`config.mk`:
```
export PLATFORM = ihp-sg13g2
export DESIGN_NAME = tick_timer
export DESIGN_NICKNAME = d
export VERILOG_FILES = /design/src/rtl/tick_timer.sv
export SDC_FILE = /design/constraint.sdc
export NUM_CORES = 1
export LEC_CHECK = 0
export BUFFER_PORTS_ARGS = -buffer_cell sg13g2_buf_2
export CAP_MARGIN = 20
export CORE_MARGIN = 30
export CORE_UTILIZATION = 45
export CTS_BUF_LIST = sg13g2_buf_8 sg13g2_buf_16
export DETAILED_ROUTE_END_ITERATION = 10
export HOLD_SLACK_MARGIN = 0.02
export MAX_ROUTING_LAYER = Metal4
export PLACE_DENSITY = 0.68
export SETUP_SLACK_MARGIN = 0.5
export SLEW_MARGIN = 20
export SYNTH_ARGS = -nofsm -noshare
export SYNTH_HDL_FRONTEND = slang
export SYNTH_SLANG_ARGS = --single-unit
```
`constraint.sdc`:
```
create_clock -name clk -period 1.85 [get_ports clk]
set_input_delay 0.2775 -clock clk [delete_from_list [all_inputs] [get_ports clk]]
set_output_delay 0.2775 -clock clk [all_outputs]
set_load 0.01 [all_outputs]
```
`src/rtl/tick_timer.sv`:
```
// -----------------------------------------------------------------------------
// tick_timer
//   Programmable base-tick timer. A prescaler divides clk into base ticks of
//   CLK_DIV cycles; a down-counter then counts a run-time programmable number
//   of base ticks and pulses done on expiry. One-shot or periodic operation,
//   pause via enable, abort via stop, and the remaining count is readable.
//   Drives the game countdown, display refresh and beeper cadence.
//
// Parameters
//   CLK_DIV     clk cycles per base tick (>= 1)
//   CNT_W       width of period / remaining
//   WARN_TICKS  warn threshold in base ticks (only with TICK_TIMER_WARN_EN)
//
// Ports
//   clk        in   1      system clock, posedge
//   rst        in   1      synchronous reset, active-high
//   enable     in   1      1 = count, 0 = freeze prescaler and remaining
//   start      in   1      strobe: latch period/mode, clear prescaler, run
//   stop       in   1      strobe: abort to idle without done
//   mode       in   1      0 = one-shot, 1 = periodic (latched at start)
//   period     in   CNT_W  base ticks per done pulse (latched at start)
//   tick       out  1      registered pulse per base tick while running
//   done       out  1      registered pulse when remaining expires
//   busy       out  1      1 while running
//   remaining  out  CNT_W  base ticks left in the current period
//   warn       out  1      only with TICK_TIMER_WARN_EN: busy and
//                          0 < remaining <= WARN_TICKS
//
// Build option
//   TICK_TIMER_WARN_EN  define to add the registered warn output.
// -----------------------------------------------------------------------------
module tick_timer #(
    parameter int unsigned CLK_DIV    = 10_000_000,
    parameter int unsigned CNT_W      = 8,
    parameter int unsigned WARN_TICKS = 10
) (
    input  logic             clk,
    input  logic             rst,
    input  logic             enable,
    input  logic             start,
    input  logic             stop,
    input  logic             mode,
    input  logic [CNT_W-1:0] period,
    output logic             tick,
    output logic             done,
    output logic             busy,
    output logic [CNT_W-1:0] remaining
`ifdef TICK_TIMER_WARN_EN
    ,
    output logic             warn
`endif
);

    // Prescaler is at least one bit wide so CLK_DIV=1 still elaborates.
    localparam int unsigned PRE_W = (CLK_DIV > 1) ? $clog2(CLK_DIV) : 1;
    localparam logic [PRE_W-1:0] PRE_LAST = PRE_W'(CLK_DIV - 1);

    // Elaboration-time sanity checks on the parameter set.
    if (CLK_DIV < 1) begin : g_bad_clk_div
        $error("tick_timer: CLK_DIV must be >= 1");
    end
    if (CNT_W < 1) begin : g_bad_cnt_w
        $error("tick_timer: CNT_W must be >= 1");
    end
    if (64'(WARN_TICKS) >= (64'd1 << CNT_W)) begin : g_bad_warn_ticks
        $error("tick_timer: WARN_TICKS must fit in CNT_W bits");
    end

    typedef enum logic {
        S_IDLE = 1'b0,
        S_RUN  = 1'b1
    } state_t;

    state_t             state_q, state_d;
    logic [PRE_W-1:0]   pre_q, pre_d;
    logic [CNT_W-1:0]   per_q, per_d;
    logic               mode_q, mode_d;
    logic               tick_q, tick_d;
    logic               done_q, done_d;
    logic               busy_q, busy_d;
    logic [CNT_W-1:0]   rem_q, rem_d;

    logic               start_ok_c;
    logic               wrap_c;

    // A start with a zero period is treated as if it never happened.
    assign start_ok_c = start && (period != '0);

    // Base-tick boundary: only counts while running and enabled.
    assign wrap_c = (state_q == S_RUN) && enable && (pre_q == PRE_LAST);

    // Next-state and next-output logic; priority stop > start > wrap.
    always_comb begin
        state_d = state_q;
        pre_d   = pre_q;
        per_d   = per_q;
        mode_d  = mode_q;
        tick_d  = 1'b0;
        done_d  = 1'b0;
        busy_d  = busy_q;
        rem_d   = rem_q;

        if (stop) begin
            // Abort: a coincident wrap or start is discarded.
            state_d = S_IDLE;
            pre_d   = '0;
            busy_d  = 1'b0;
            rem_d   = '0;
        end else if (start_ok_c) begin
            // (Re)start from the new period; a coincident wrap is discarded.
            state_d = S_RUN;
            pre_d   = '0;
            per_d   = period;
            mode_d  = mode;
            busy_d  = 1'b1;
            rem_d   = period;
        end else if ((state_q == S_RUN) && enable) begin
            if (wrap_c) begin
                pre_d  = '0;
                tick_d = 1'b1;
                if (rem_q > CNT_W'(1)) begin
                    rem_d = rem_q - CNT_W'(1);
                end else if (rem_q == CNT_W'(1)) begin
                    done_d = 1'b1;
                    if (mode_q) begin
                        rem_d = per_q;
                    end else begin
                        state_d = S_IDLE;
                        busy_d  = 1'b0;
                        rem_d   = '0;
                    end
                end
            end else begin
                pre_d = pre_q + PRE_W'(1);
            end
        end
    end

    // State register.
    always_ff @(posedge clk) begin
        if (rst) begin
            state_q <= S_IDLE;
        end else begin
            state_q <= state_d;
        end
    end

    // Datapath and output registers.
    always_ff @(posedge clk) begin
        if (rst) begin
            pre_q  <= '0;
            per_q  <= '0;
            mode_q <= 1'b0;
            tick_q <= 1'b0;
            done_q <= 1'b0;
            busy_q <= 1'b0;
            rem_q  <= '0;
        end else begin
            pre_q  <= pre_d;
            per_q  <= per_d;
            mode_q <= mode_d;
            tick_q <= tick_d;
            done_q <= done_d;
            busy_q <= busy_d;
            rem_q  <= rem_d;
        end
    end

    assign tick      = tick_q;
    assign done      = done_q;
    assign busy      = busy_q;
    assign remaining = rem_q;

`ifdef TICK_TIMER_WARN_EN
    logic warn_q, warn_d;

    // Computed from next-cycle values so warn lines up with remaining.
    always_comb begin
        warn_d = busy_d && (rem_d != '0) && (rem_d <= CNT_W'(WARN_TICKS));
    end

    always_ff @(posedge clk) begin
        if (rst) begin
            warn_q <= 1'b0;
        end else begin
            warn_q <= warn_d;
        end
    end

    assign warn = warn_q;
`endif

endmodule

```
==> impl_metrics.toml, run 1 <==
[logic_synthesis]
synthTopCellsByArea = "dfrbpq_1 (50%), nor2_1 (5.4%), xor2_1 (5.0%)"
synth-main-ff-cell = "dfrbpq_1"
synth_common_cells = "dfrbpq_1 (44), nor2_1 (32), nand3_1 (24), o21ai_1 (24), nand2_1 (22)"
yosysMostFrequentCell = "dfrbpq_1"
synth_comb_area_leader = "simple AND/OR/NAND/NOR gates"
yosysSeqAreaShare_pct = 49.8
synth.distinct_cells = 30
yosysWarnings = 1
yosysTopAreaCellShare_pct = 49.8
synth_compound_area_share_pct = 9.13
synth-xor-area-share_pct = 8.38
muxShareOfSynthArea_pct = 0.419
syn_inst = 266
synthSimpleGateAreaFrac_pct = 29.2
synth_seq_cells = 44
synth_top_area_cell = "dfrbpq_1"
synth_area_per_cell_um2 = 16.3
syn_area_mm2 = 0.00433

[cells_and_area]
area_growth_pct = 21.2
fillers = 514
layout.cells.non_filler = 363
regArea_mm2 = 0.00217
layout-drive-gt1-share_pct = 15.4
n_antenna_cell = 0
fin_nets = 375
multi_input_area_mm2 = 0.00206
fin_util_pct = 57.0

[drt]
post-route-drc-count = 0
first_iter_violations = 101
via_count = 2018
wl_metal2_um = 4070
antenna_left = 0
totalWireLength_um = 7570
drt_pre_antenna_iters = 4
wl_metal3_um = 3420
dr_wl_metal4_um = 77
viasPerCell = 5.56
routedWlPerCell_um = 20.9

[worst_setup_path]
startpoint = "pre_q[18]"
critPathLaunchType = "register"
r2r_cells = 8
cp.arrival_ns = 1.31
rrSetupSlack_ns = 0.58
cp-end-kind = "register"
crit_end = "remaining[2]"
path_class = "reg2reg"
worst-path-max-fanout = 5
timing.rr.end = "remaining[2]"
worst_r2r_startpoint = "pre_q[18]"
crit_required_ns = 1.89

[placed_design]
place_congestion = 0.610
place_hpwl_um = 5870
dpl.cell_count = 337
port_buffers = 24

[timing]
finClkSkew_ns = 0.00453
worst_pin_slew_ns = 0.277
drv_fanout = 0
hold_violations = 0
relSlewSlack_pct = 89.0
clock.fmax_mhz = 786
rsz0062_at_grt = "false"
finalCritPeriodShare_pct = 68.7
maxSlewViolCount = 0
post-route-min-period_ns = 1.27
setup-violations-final = 0
fin_tns_setup_ns = 0

[clocking]
cts.path.max_buffers = 2
cts.sinks = 44
cts_made_buffers = 9
cts_hold_buf = 0
cts_root_buf = "buf_8"
clk_pin_slew_ns = 0.03
htreeDepth = 3
cts_tree = "built"
clock_latency_ns = 0.18

[global_routing]
grt_pass1_wl_um = 12000
grtUsageTotal_pct = 5.94
overflow = 0
antenna_found_initial = 0
grt_pass1_vias = 2075
grt_max_degree = 9

[floorplan]
ioPinCount = 25
n_tap_cell = 0
rows = 25
initial_utilization_pct = 47.0
die_h_um = 158
dieWidth_um = 158
die_area_mm2 = 0.0250
core_area_mm2 = 0.00921

[power_and_ir_drop]
p_per_area_mw_per_mm2 = 388
p_leak_nw = 269
ir_drop_mv = 3.15

[status]
status = "finished clean"

[run]
maxCapViolations = 0

[worst_hold_path]
worstHoldStart = "rst"
hold_class = "in2reg"
## area by class of cell
class                   instances  share of cell area (%)
flip-flops and latches         44                    41.3
clock buffers                   9                    4.04
clock inverters                 4                   0.415
multi-input cells             204                    39.3
tie cells                      44                    6.08
repair buffers                 52                    8.26
inverters                       6                   0.622
## metrics by stage
step	setup WS (ns)	total power, mW	hold WS (ns)	area (um^2)
2_1_floorplan	0.659	1.40	0.284	4640
3_3_place_gp	0.327	1.43	0.306	4880
3_5_place_dp	0.364	1.43	0.308	4880
4_1_cts	0.539	2.05	0.218	5120
5_1_grt	0.500	2.10	0.223	5250
6_report	0.578	2.04	0.227	5250
## placed cells by master, fill, tap and decap left out, drive strengths merged
master,count
inv,10
or2,5
buf,61
o21ai,24
nor2b,2
nor4,10
xor2,15
nor2,34
nand2,24
xnor2,10
a21oi,16
and4,3
tiehi,44
nand4,12
or4,2
and3,3
and2,8
nand3,24
nand3b,2
dfrbpq,44
mux2,1
nor3,5
nand2b,1
a22oi,3
## flip-flops by register name (all words and copies together), names as in the netlist
signal	cells
done	1
mode_q	1
busy	1
tick	1
per_q	8
remaining	8
pre_q	24
## routing by layer
metal	GRT usage (%)	vias up	part of all wire, %
Metal1	-	1114	-
Metal2	10.5	878	54
Metal3	7.00	26	45
Metal4	0	0	1.0
Metal5	-	-	0
## worst max-delay path: stages, from the launching register on
cell and delay (ns):
dfrbpq_1 0.20, nor4_2 0.14, and4_1 0.18, nand4_1 0.12, buf_4 0.12, buf_2 0.09, nor4_1 0.15, nor2b_1 0.06
a21oi_1 0.08
## repair_timing
item,CTS,global route
setup endpoints to repair,8,15
resized for setup,0,11
setup buffers,1,12
pin swaps,0,14
## how the worst min path moves through the flow
| stage | slack, ns | to | depth (start not counted) |
|---|---|---|---|
| after global routing | 0.22 | per_q[2] | 2 |
| after global placement | 0.31 | per_q[0] | 2 |
| after CTS | 0.22 | per_q[2] | 2 |
| after floorplan | 0.28 | per_q[7] | 2 |
| final | 0.23 | per_q[2] | 2 |
| after detailed placement | 0.31 | per_q[7] | 2 |
## cell families (layout without fill, tap and decap cells)
kind of cell              after synthesis  after routing
DFF                                    44             44
and+or+nand+nor                       135            135
buffers and inverters                  17             71
muxes                                   1              1
other                                   1             44
xor gates and xnor gates               25             25
AOI/OAI and AO/OA                      43             43
## power breakdown
part / switching, mW / internal [mW]
Combinational: 0.0683 / 0.0399
Sequential: 0.0116 / 1.31
Clock: 0.245 / 0.364
Total: 0.325 / 1.71
No activity file was read; power rests on OpenSTA's default activity.
==> run 2: changes to the inputs <==
PLACE_DENSITY = 0.7   (was 0.68)
clock period = 1.05 ns   (was 1.85 ns; I/O delays follow)
==> run 2 against run 1 <==
Effect of this change:
- the flow now finishes with violations (negative setup slack)
- via count up 20%
- core utilization up 15 points
- critical endpoint is now remaining[0]
- first-iteration DRC count up 28%
- non-clock buffer count up 87
- sequential power up 76%
- sequential share of layout area down 8.5 points
- largest cell class is now multi-input gates
- highest routed layer unchanged
==> impl_metrics.toml, run 2 (synthesis gave the netlist of run 1 again) <==
[clocking]
cts_tree = "built"
cts.path.max_buffers = 2
cts_root_buf = "buf_8"
cts_made_buffers = 9
clock_latency_ns = 0.17
cts_hold_buf = 0
clk_pin_slew_ns = 0.03
htreeDepth = 3
cts.sinks = 44

[timing]
relSlewSlack_pct = 90.6
fin_tns_setup_ns = -3.78
finalCritPeriodShare_pct = 121
setup_ws_ns = -0.216
rsz0062_at_grt = "true"
worst_pin_slew_ns = 0.235
maxSlewViolCount = 0
clock.fmax_mhz = 790
setup-violations-final = 30
finClkSkew_ns = 0.00343
post-route-min-period_ns = 1.27
hold_violations = 0
drv_fanout = 0

[cells_and_area]
area_growth_pct = 53.9
final_common_cell = "buf_1"
n_antenna_cell = 0
top_regs = "pre_q: 24 flops, per_q: 8 flops, remaining: 8 flops"
layout-drive-gt1-share_pct = 30.0
fin_util_pct = 72.4
regMostFlops = "pre_q"
fin_nets = 462
layout.cells.non_filler = 453
largest_reg_flops = 24
mostFrequentLayoutCells = "buf_1 (83), tiehi (44), buf_8 (33)"

[placed_design]
place_congestion = 0.612
pre_cts_slack_ns = -0.160
dpl.cell_count = 407
place_hpwl_um = 6890
port_buffers = 24

[drt]
via_count = 2419
first_iter_violations = 129
routedWlPerCell_um = 21.0
totalWireLength_um = 9530
drt_pre_antenna_iters = 4
antenna_left = 0
post-route-drc-count = 0
viasPerCell = 5.34

[status]
violations = "negative setup slack"
status = "finished with violations"

[worst_setup_path]
worst_r2r_startpoint = "pre_q[22]"
startpoint = "pre_q[22]"
crit_end = "remaining[0]"
path_class = "reg2reg"
timing.rr.end = "remaining[0]"
crit_required_ns = 1.10
r2r_cells = 8
critPathLaunchType = "register"
worst-path-max-fanout = 7
rrSetupSlack_ns = -0.22
cp.arrival_ns = 1.32
cp-end-kind = "register"

[power_and_ir_drop]
p_leak_nw = 212
p_per_area_mw_per_mm2 = 565
ir_drop_mv = 6.87
power.total_mw = 3.76

[global_routing]
grt_pass1_vias = 2423
grt_pass1_wl_um = 14600
overflow = 0
grt_max_degree = 9
antenna_found_initial = 0
grtUsageTotal_pct = 7.27

[floorplan]
core_area_mm2 = 0.00921
die_h_um = 158
die_area_mm2 = 0.0250
dieWidth_um = 158
n_tap_cell = 0
rows = 25
ioPinCount = 25
initial_utilization_pct = 47.0

[worst_hold_path]
hold_class = "in2reg"

[run]
maxCapViolations = 0
-- run 2: repair_timing --
item / in CTS / in global routing
pin swaps: 42 / 22
setup buffers: 17 / 13
setup endpoints to repair: 55 / 55
gates resized for setup: 78 / 14
-- run 2: worst min path at each step --
stage | slack (ns) | startpoint | to | cells past startpoint
6_report | 0.12 | rst | per_q[2] | 2
5_1_grt | 0.09 | rst | per_q[2] | 2
4_1_cts | 0.11 | rst | per_q[2] | 2
3_5_place_dp | 0.29 | rst | per_q[2] | 2
3_3_place_gp | 0.29 | rst | per_q[2] | 2
2_1_floorplan | 0.26 | period[5] | remaining[5] | 2
-- run 2: cell type report --
| cell class | instances | area (um^2) |
|---|---|---|
| repair buffers | 139 | 1620 |
| multi-input cells | 204 | 2260 |
| clock inverters | 7 | 38.1 |
| clock buffers | 9 | 212 |
| inverters | 6 | 32.7 |
| flip-flops and latches | 44 | 2190 |
| fillers | 419 | 2540 |
| tie cells | 44 | 319 |
-- run 2: worst max-delay path: stages (launching register included) --
cell      delay (ns)
dfrbpq_2        0.18
nor4_2          0.14
and4_1          0.18
nand4_1         0.13
buf_4           0.13
nor2_2          0.11
buf_1           0.12
nand3_1         0.10
nand3_1         0.06
-- run 2: per-stage QoR --
stage	hold WS, ns	area [um^2]
floorplan	0.256	4800
global placement	0.292	5510
detailed placement	0.292	5510
CTS	0.105	6490
global route	0.0946	6670
finish	0.115	6670
-- run 2: power by group --
group,switching [mW],total [mW],internal [mW]
Clock,0.456,1.11,0.650
Combinational,0.167,0.333,0.166
Sequential,0.0154,2.32,2.31
-- run 2: per-layer routing --
| metal | up-vias | routed length, um | global-route usage [%] |
|---|---|---|---|
| Metal1 | 1301 | - | - |
| Metal2 | 1051 | 5290 | 13.5 |
| Metal3 | 67 | 3900 | 8.04 |
| Metal4 | 0 | 341 | 0.0370 |
| Metal5 | - | 0 | - |
==> run 3: changes to the inputs <==
ABC_AREA = 1   (was unset)
CORE_UTILIZATION = 40   (was 45)
PLACE_DENSITY = 0.64   (was 0.7)
==> run 3 against run 2 <==
Effect of this change:
- the flow still finishes with violations (negative setup slack)
- power up 1.2%
- synthesized cell count up 15%
- global-route usage about the same
- count of clock-buffer cells in the layout unchanged
- clock skew about the same
- register-to-register slack worse by 0.02 ns
- worst hold slack better by 0.10 ns
- critical path depth up 4
- final area up 7.1%
- routed wire length up 7.2%
- fmax down 1.5%
- critical endpoint is now pre_q[23]
- largest power group unchanged
==> impl_metrics.toml, run 3 <==
[cells_and_area]
mostFrequentLayoutCells = "buf_1 (142), tiehi (44), inv_1 (35)"
regMostFlops = "pre_q"
fin_util_pct = 67.8
largest_reg_flops = 24
layout-drive-gt1-share_pct = 29.7
final_common_cell = "buf_1"
area_growth_pct = 65.8
fin_nets = 563
n_antenna_cell = 0
top_regs = "pre_q: 24 flops, per_q: 8 flops, remaining: 8 flops"
fillers = 515

[worst_setup_path]
cpMaxStageDelayCell = "dfrbpq_2"
cp.arrival_ns = 1.35
path_class = "reg2reg"
cp-end-kind = "register"
worst-path-max-fanout = 4
worst-path-buf-inv = 3
cpPeakStageDelay_ns = 0.19
rrSetupSlack_ns = -0.24
timing.rr.end = "pre_q[23]"
critPathLaunchType = "register"
crit_required_ns = 1.11
worst_r2r_startpoint = "pre_q[4]"
cp_top_family = "simple AND/OR/NAND/NOR gates"
r2r_cells = 12
crit_chain = "nand2_2, nor2_2, nand3_1, buf_4, nor3_2, nand4_1, buf_2, buf_1, nor3_2, nand3_1, nand2_2, nor2b_2"

[timing]
rsz0062_at_grt = "true"
hold_violations = 0
setup-violations-final = 29
post-route-min-period_ns = 1.29
clock.fmax_mhz = 778
worst_pin_slew_ns = 0.195
drv_fanout = 0
finClkSkew_ns = 0.00377
finalCritPeriodShare_pct = 122
relSlewSlack_pct = 92.2
setup_ws_ns = -0.236
maxSlewViolCount = 0

[floorplan]
core_area_mm2 = 0.0105
n_tap_cell = 0
die_h_um = 164
ioPinCount = 25
dieWidth_um = 164
die_area_mm2 = 0.0268
initial_utilization_pct = 40.9
rows = 27

[clocking]
htreeDepth = 3
cts.path.max_buffers = 2
cts_hold_buf = 0
cts_made_buffers = 9
clk_pin_slew_ns = 0.03
cts_tree = "built"
cts.sinks = 44
clock_latency_ns = 0.17
cts_root_buf = "buf_8"

[logic_synthesis]
yosysTopAreaCellShare_pct = 50.0
synth_seq_cells = 44
synth.distinct_cells = 23
yosysWarnings = 1
synth_top_area_cell = "dfrbpq_1"
syn_area_mm2 = 0.00431
synth_area_per_cell_um2 = 14.1
yosysMostFrequentCell = "inv_1"
synth_common_cells = "inv_1 (46), dfrbpq_1 (44), nor2_1 (44), nand2_1 (33), nor3_1 (27)"
yosysSeqAreaShare_pct = 50.0
synth-main-ff-cell = "dfrbpq_1"
syn_inst = 305
synthTopCellsByArea = "dfrbpq_1 (50%), nor2_1 (7.4%), inv_1 (5.8%)"

[drt]
drt_pre_antenna_iters = 4
viasPerCell = 4.92
first_iter_violations = 161
post-route-drc-count = 0
antenna_left = 0
totalWireLength_um = 10200
routedWlPerCell_um = 18.5
via_count = 2718

[global_routing]
antenna_found_initial = 0
grt_pass1_wl_um = 16200
grtUsageTotal_pct = 7.32
overflow = 0
grt_max_degree = 9
grt_pass1_vias = 2737

[power_and_ir_drop]
p_per_area_mw_per_mm2 = 533
ir_drop_mv = 6.24
power.total_mw = 3.81
p_leak_nw = 262

[worst_hold_path]
hold_depth = 3
hold_class = "in2reg"
min_delay_worst_endpoint = "mode_q"
worstHoldStart = "mode"

[placed_design]
place_hpwl_um = 7350
place_congestion = 0.636
port_buffers = 24

[run]
maxCapViolations = 0

[status]
violations = "negative setup slack"
status = "finished with violations"
-- run 3: changes by cell type after synthesis, moves of 5 or more --
cell     delta
xor2_1     -15
a21oi_1    +10
nor2_1     +12
and2_1      -5
nor3_1     +22
xnor2_1     -8
a22oi_1     +5
nand2_1    +11
nand3_1    -12
inv_1      +40
nand4_1     -6
or2_1       -5
-- run 3: area by class of cell --
cell class | instances | area (um^2) | share of cell area (%)
Inverter | 48 | 325 | 4.55
Sequential cell | 44 | 2180 | 30.5
Timing Repair Buffer | 193 | 1910 | 26.8
Clock inverter | 6 | 32.7 | 0.457
Tie cell | 44 | 319 | 4.47
Clock buffer | 9 | 212 | 2.97
Multi-Input combinational cell | 209 | 2160 | 30.2
-- run 3: report_power, final --
part	total, mW	internal [mW]	switching [mW]
Combinational	0.380	0.185	0.195
Clock	1.09	0.647	0.447
Sequential	2.33	2.32	0.0153
Total	3.81	3.15	0.657
-- run 3: how the worst max path moves through the flow --
stage	from	slack (ns)	cells after the start	end
6_report	pre_q[4]	-0.24	12	pre_q[23]
5_1_grt	pre_q[17]	-0.33	10	remaining[0]
4_1_cts	pre_q[16]	-0.22	10	remaining[0]
3_5_place_dp	period[5]	-0.25	9	pre_q[20]
3_3_place_gp	period[5]	-0.23	9	pre_q[20]
2_1_floorplan	pre_q[1]	-0.18	10	pre_q[23]
-- run 3: kinds of logic after synthesis --
logic type | Yosys count | synth area share [%]
and+or+nand+nor | 152 | 30.5
AOI/OAI and AO/OA | 55 | 11.9
buffers and inverters | 51 | 6.66
DFF | 44 | 50.0
xor gates and xnor gates | 2 | 0.674
other | 1 | 0.169
-- run 3: timing repair --
item,4_1_cts,5_1_grt
setup buffers,34,13
endpoints found under the setup margin,55,55
resized for setup,72,23
pin swaps,24,17
-- run 3: metal layers --
metal / vias up / GRT usage (%) / wire length [um]
Metal1: 1497 / - / -
Metal2: 1163 / 14.2 / 6080
Metal3: 58 / 7.66 / 3880
Metal4: 0 / 0 / 263
Metal5: - / - / 0
-- run 3: worst register-to-register path, delay by kind of cell (launching register included) --
kind          cells  stage delay (ns)
simple gates      9             0.68
buf+inv           3             0.29
flops             1             0.19
-- run 3: metrics by stage --
stage	worst slack, ns	instances	cell area (um^2)	setup TNS (ns)	hold slack (ns)
CTS	-0.221	540	6890	-3.85	0.194
global placement	-0.228	491	5900	-6.73	0.287
finish	-0.236	553	7140	-4.32	0.220
detailed placement	-0.248	491	5900	-7.57	0.291
global route	-0.334	553	7140	-6.91	0.223
floorplan	-0.180	348	4820	-1.73	0.253
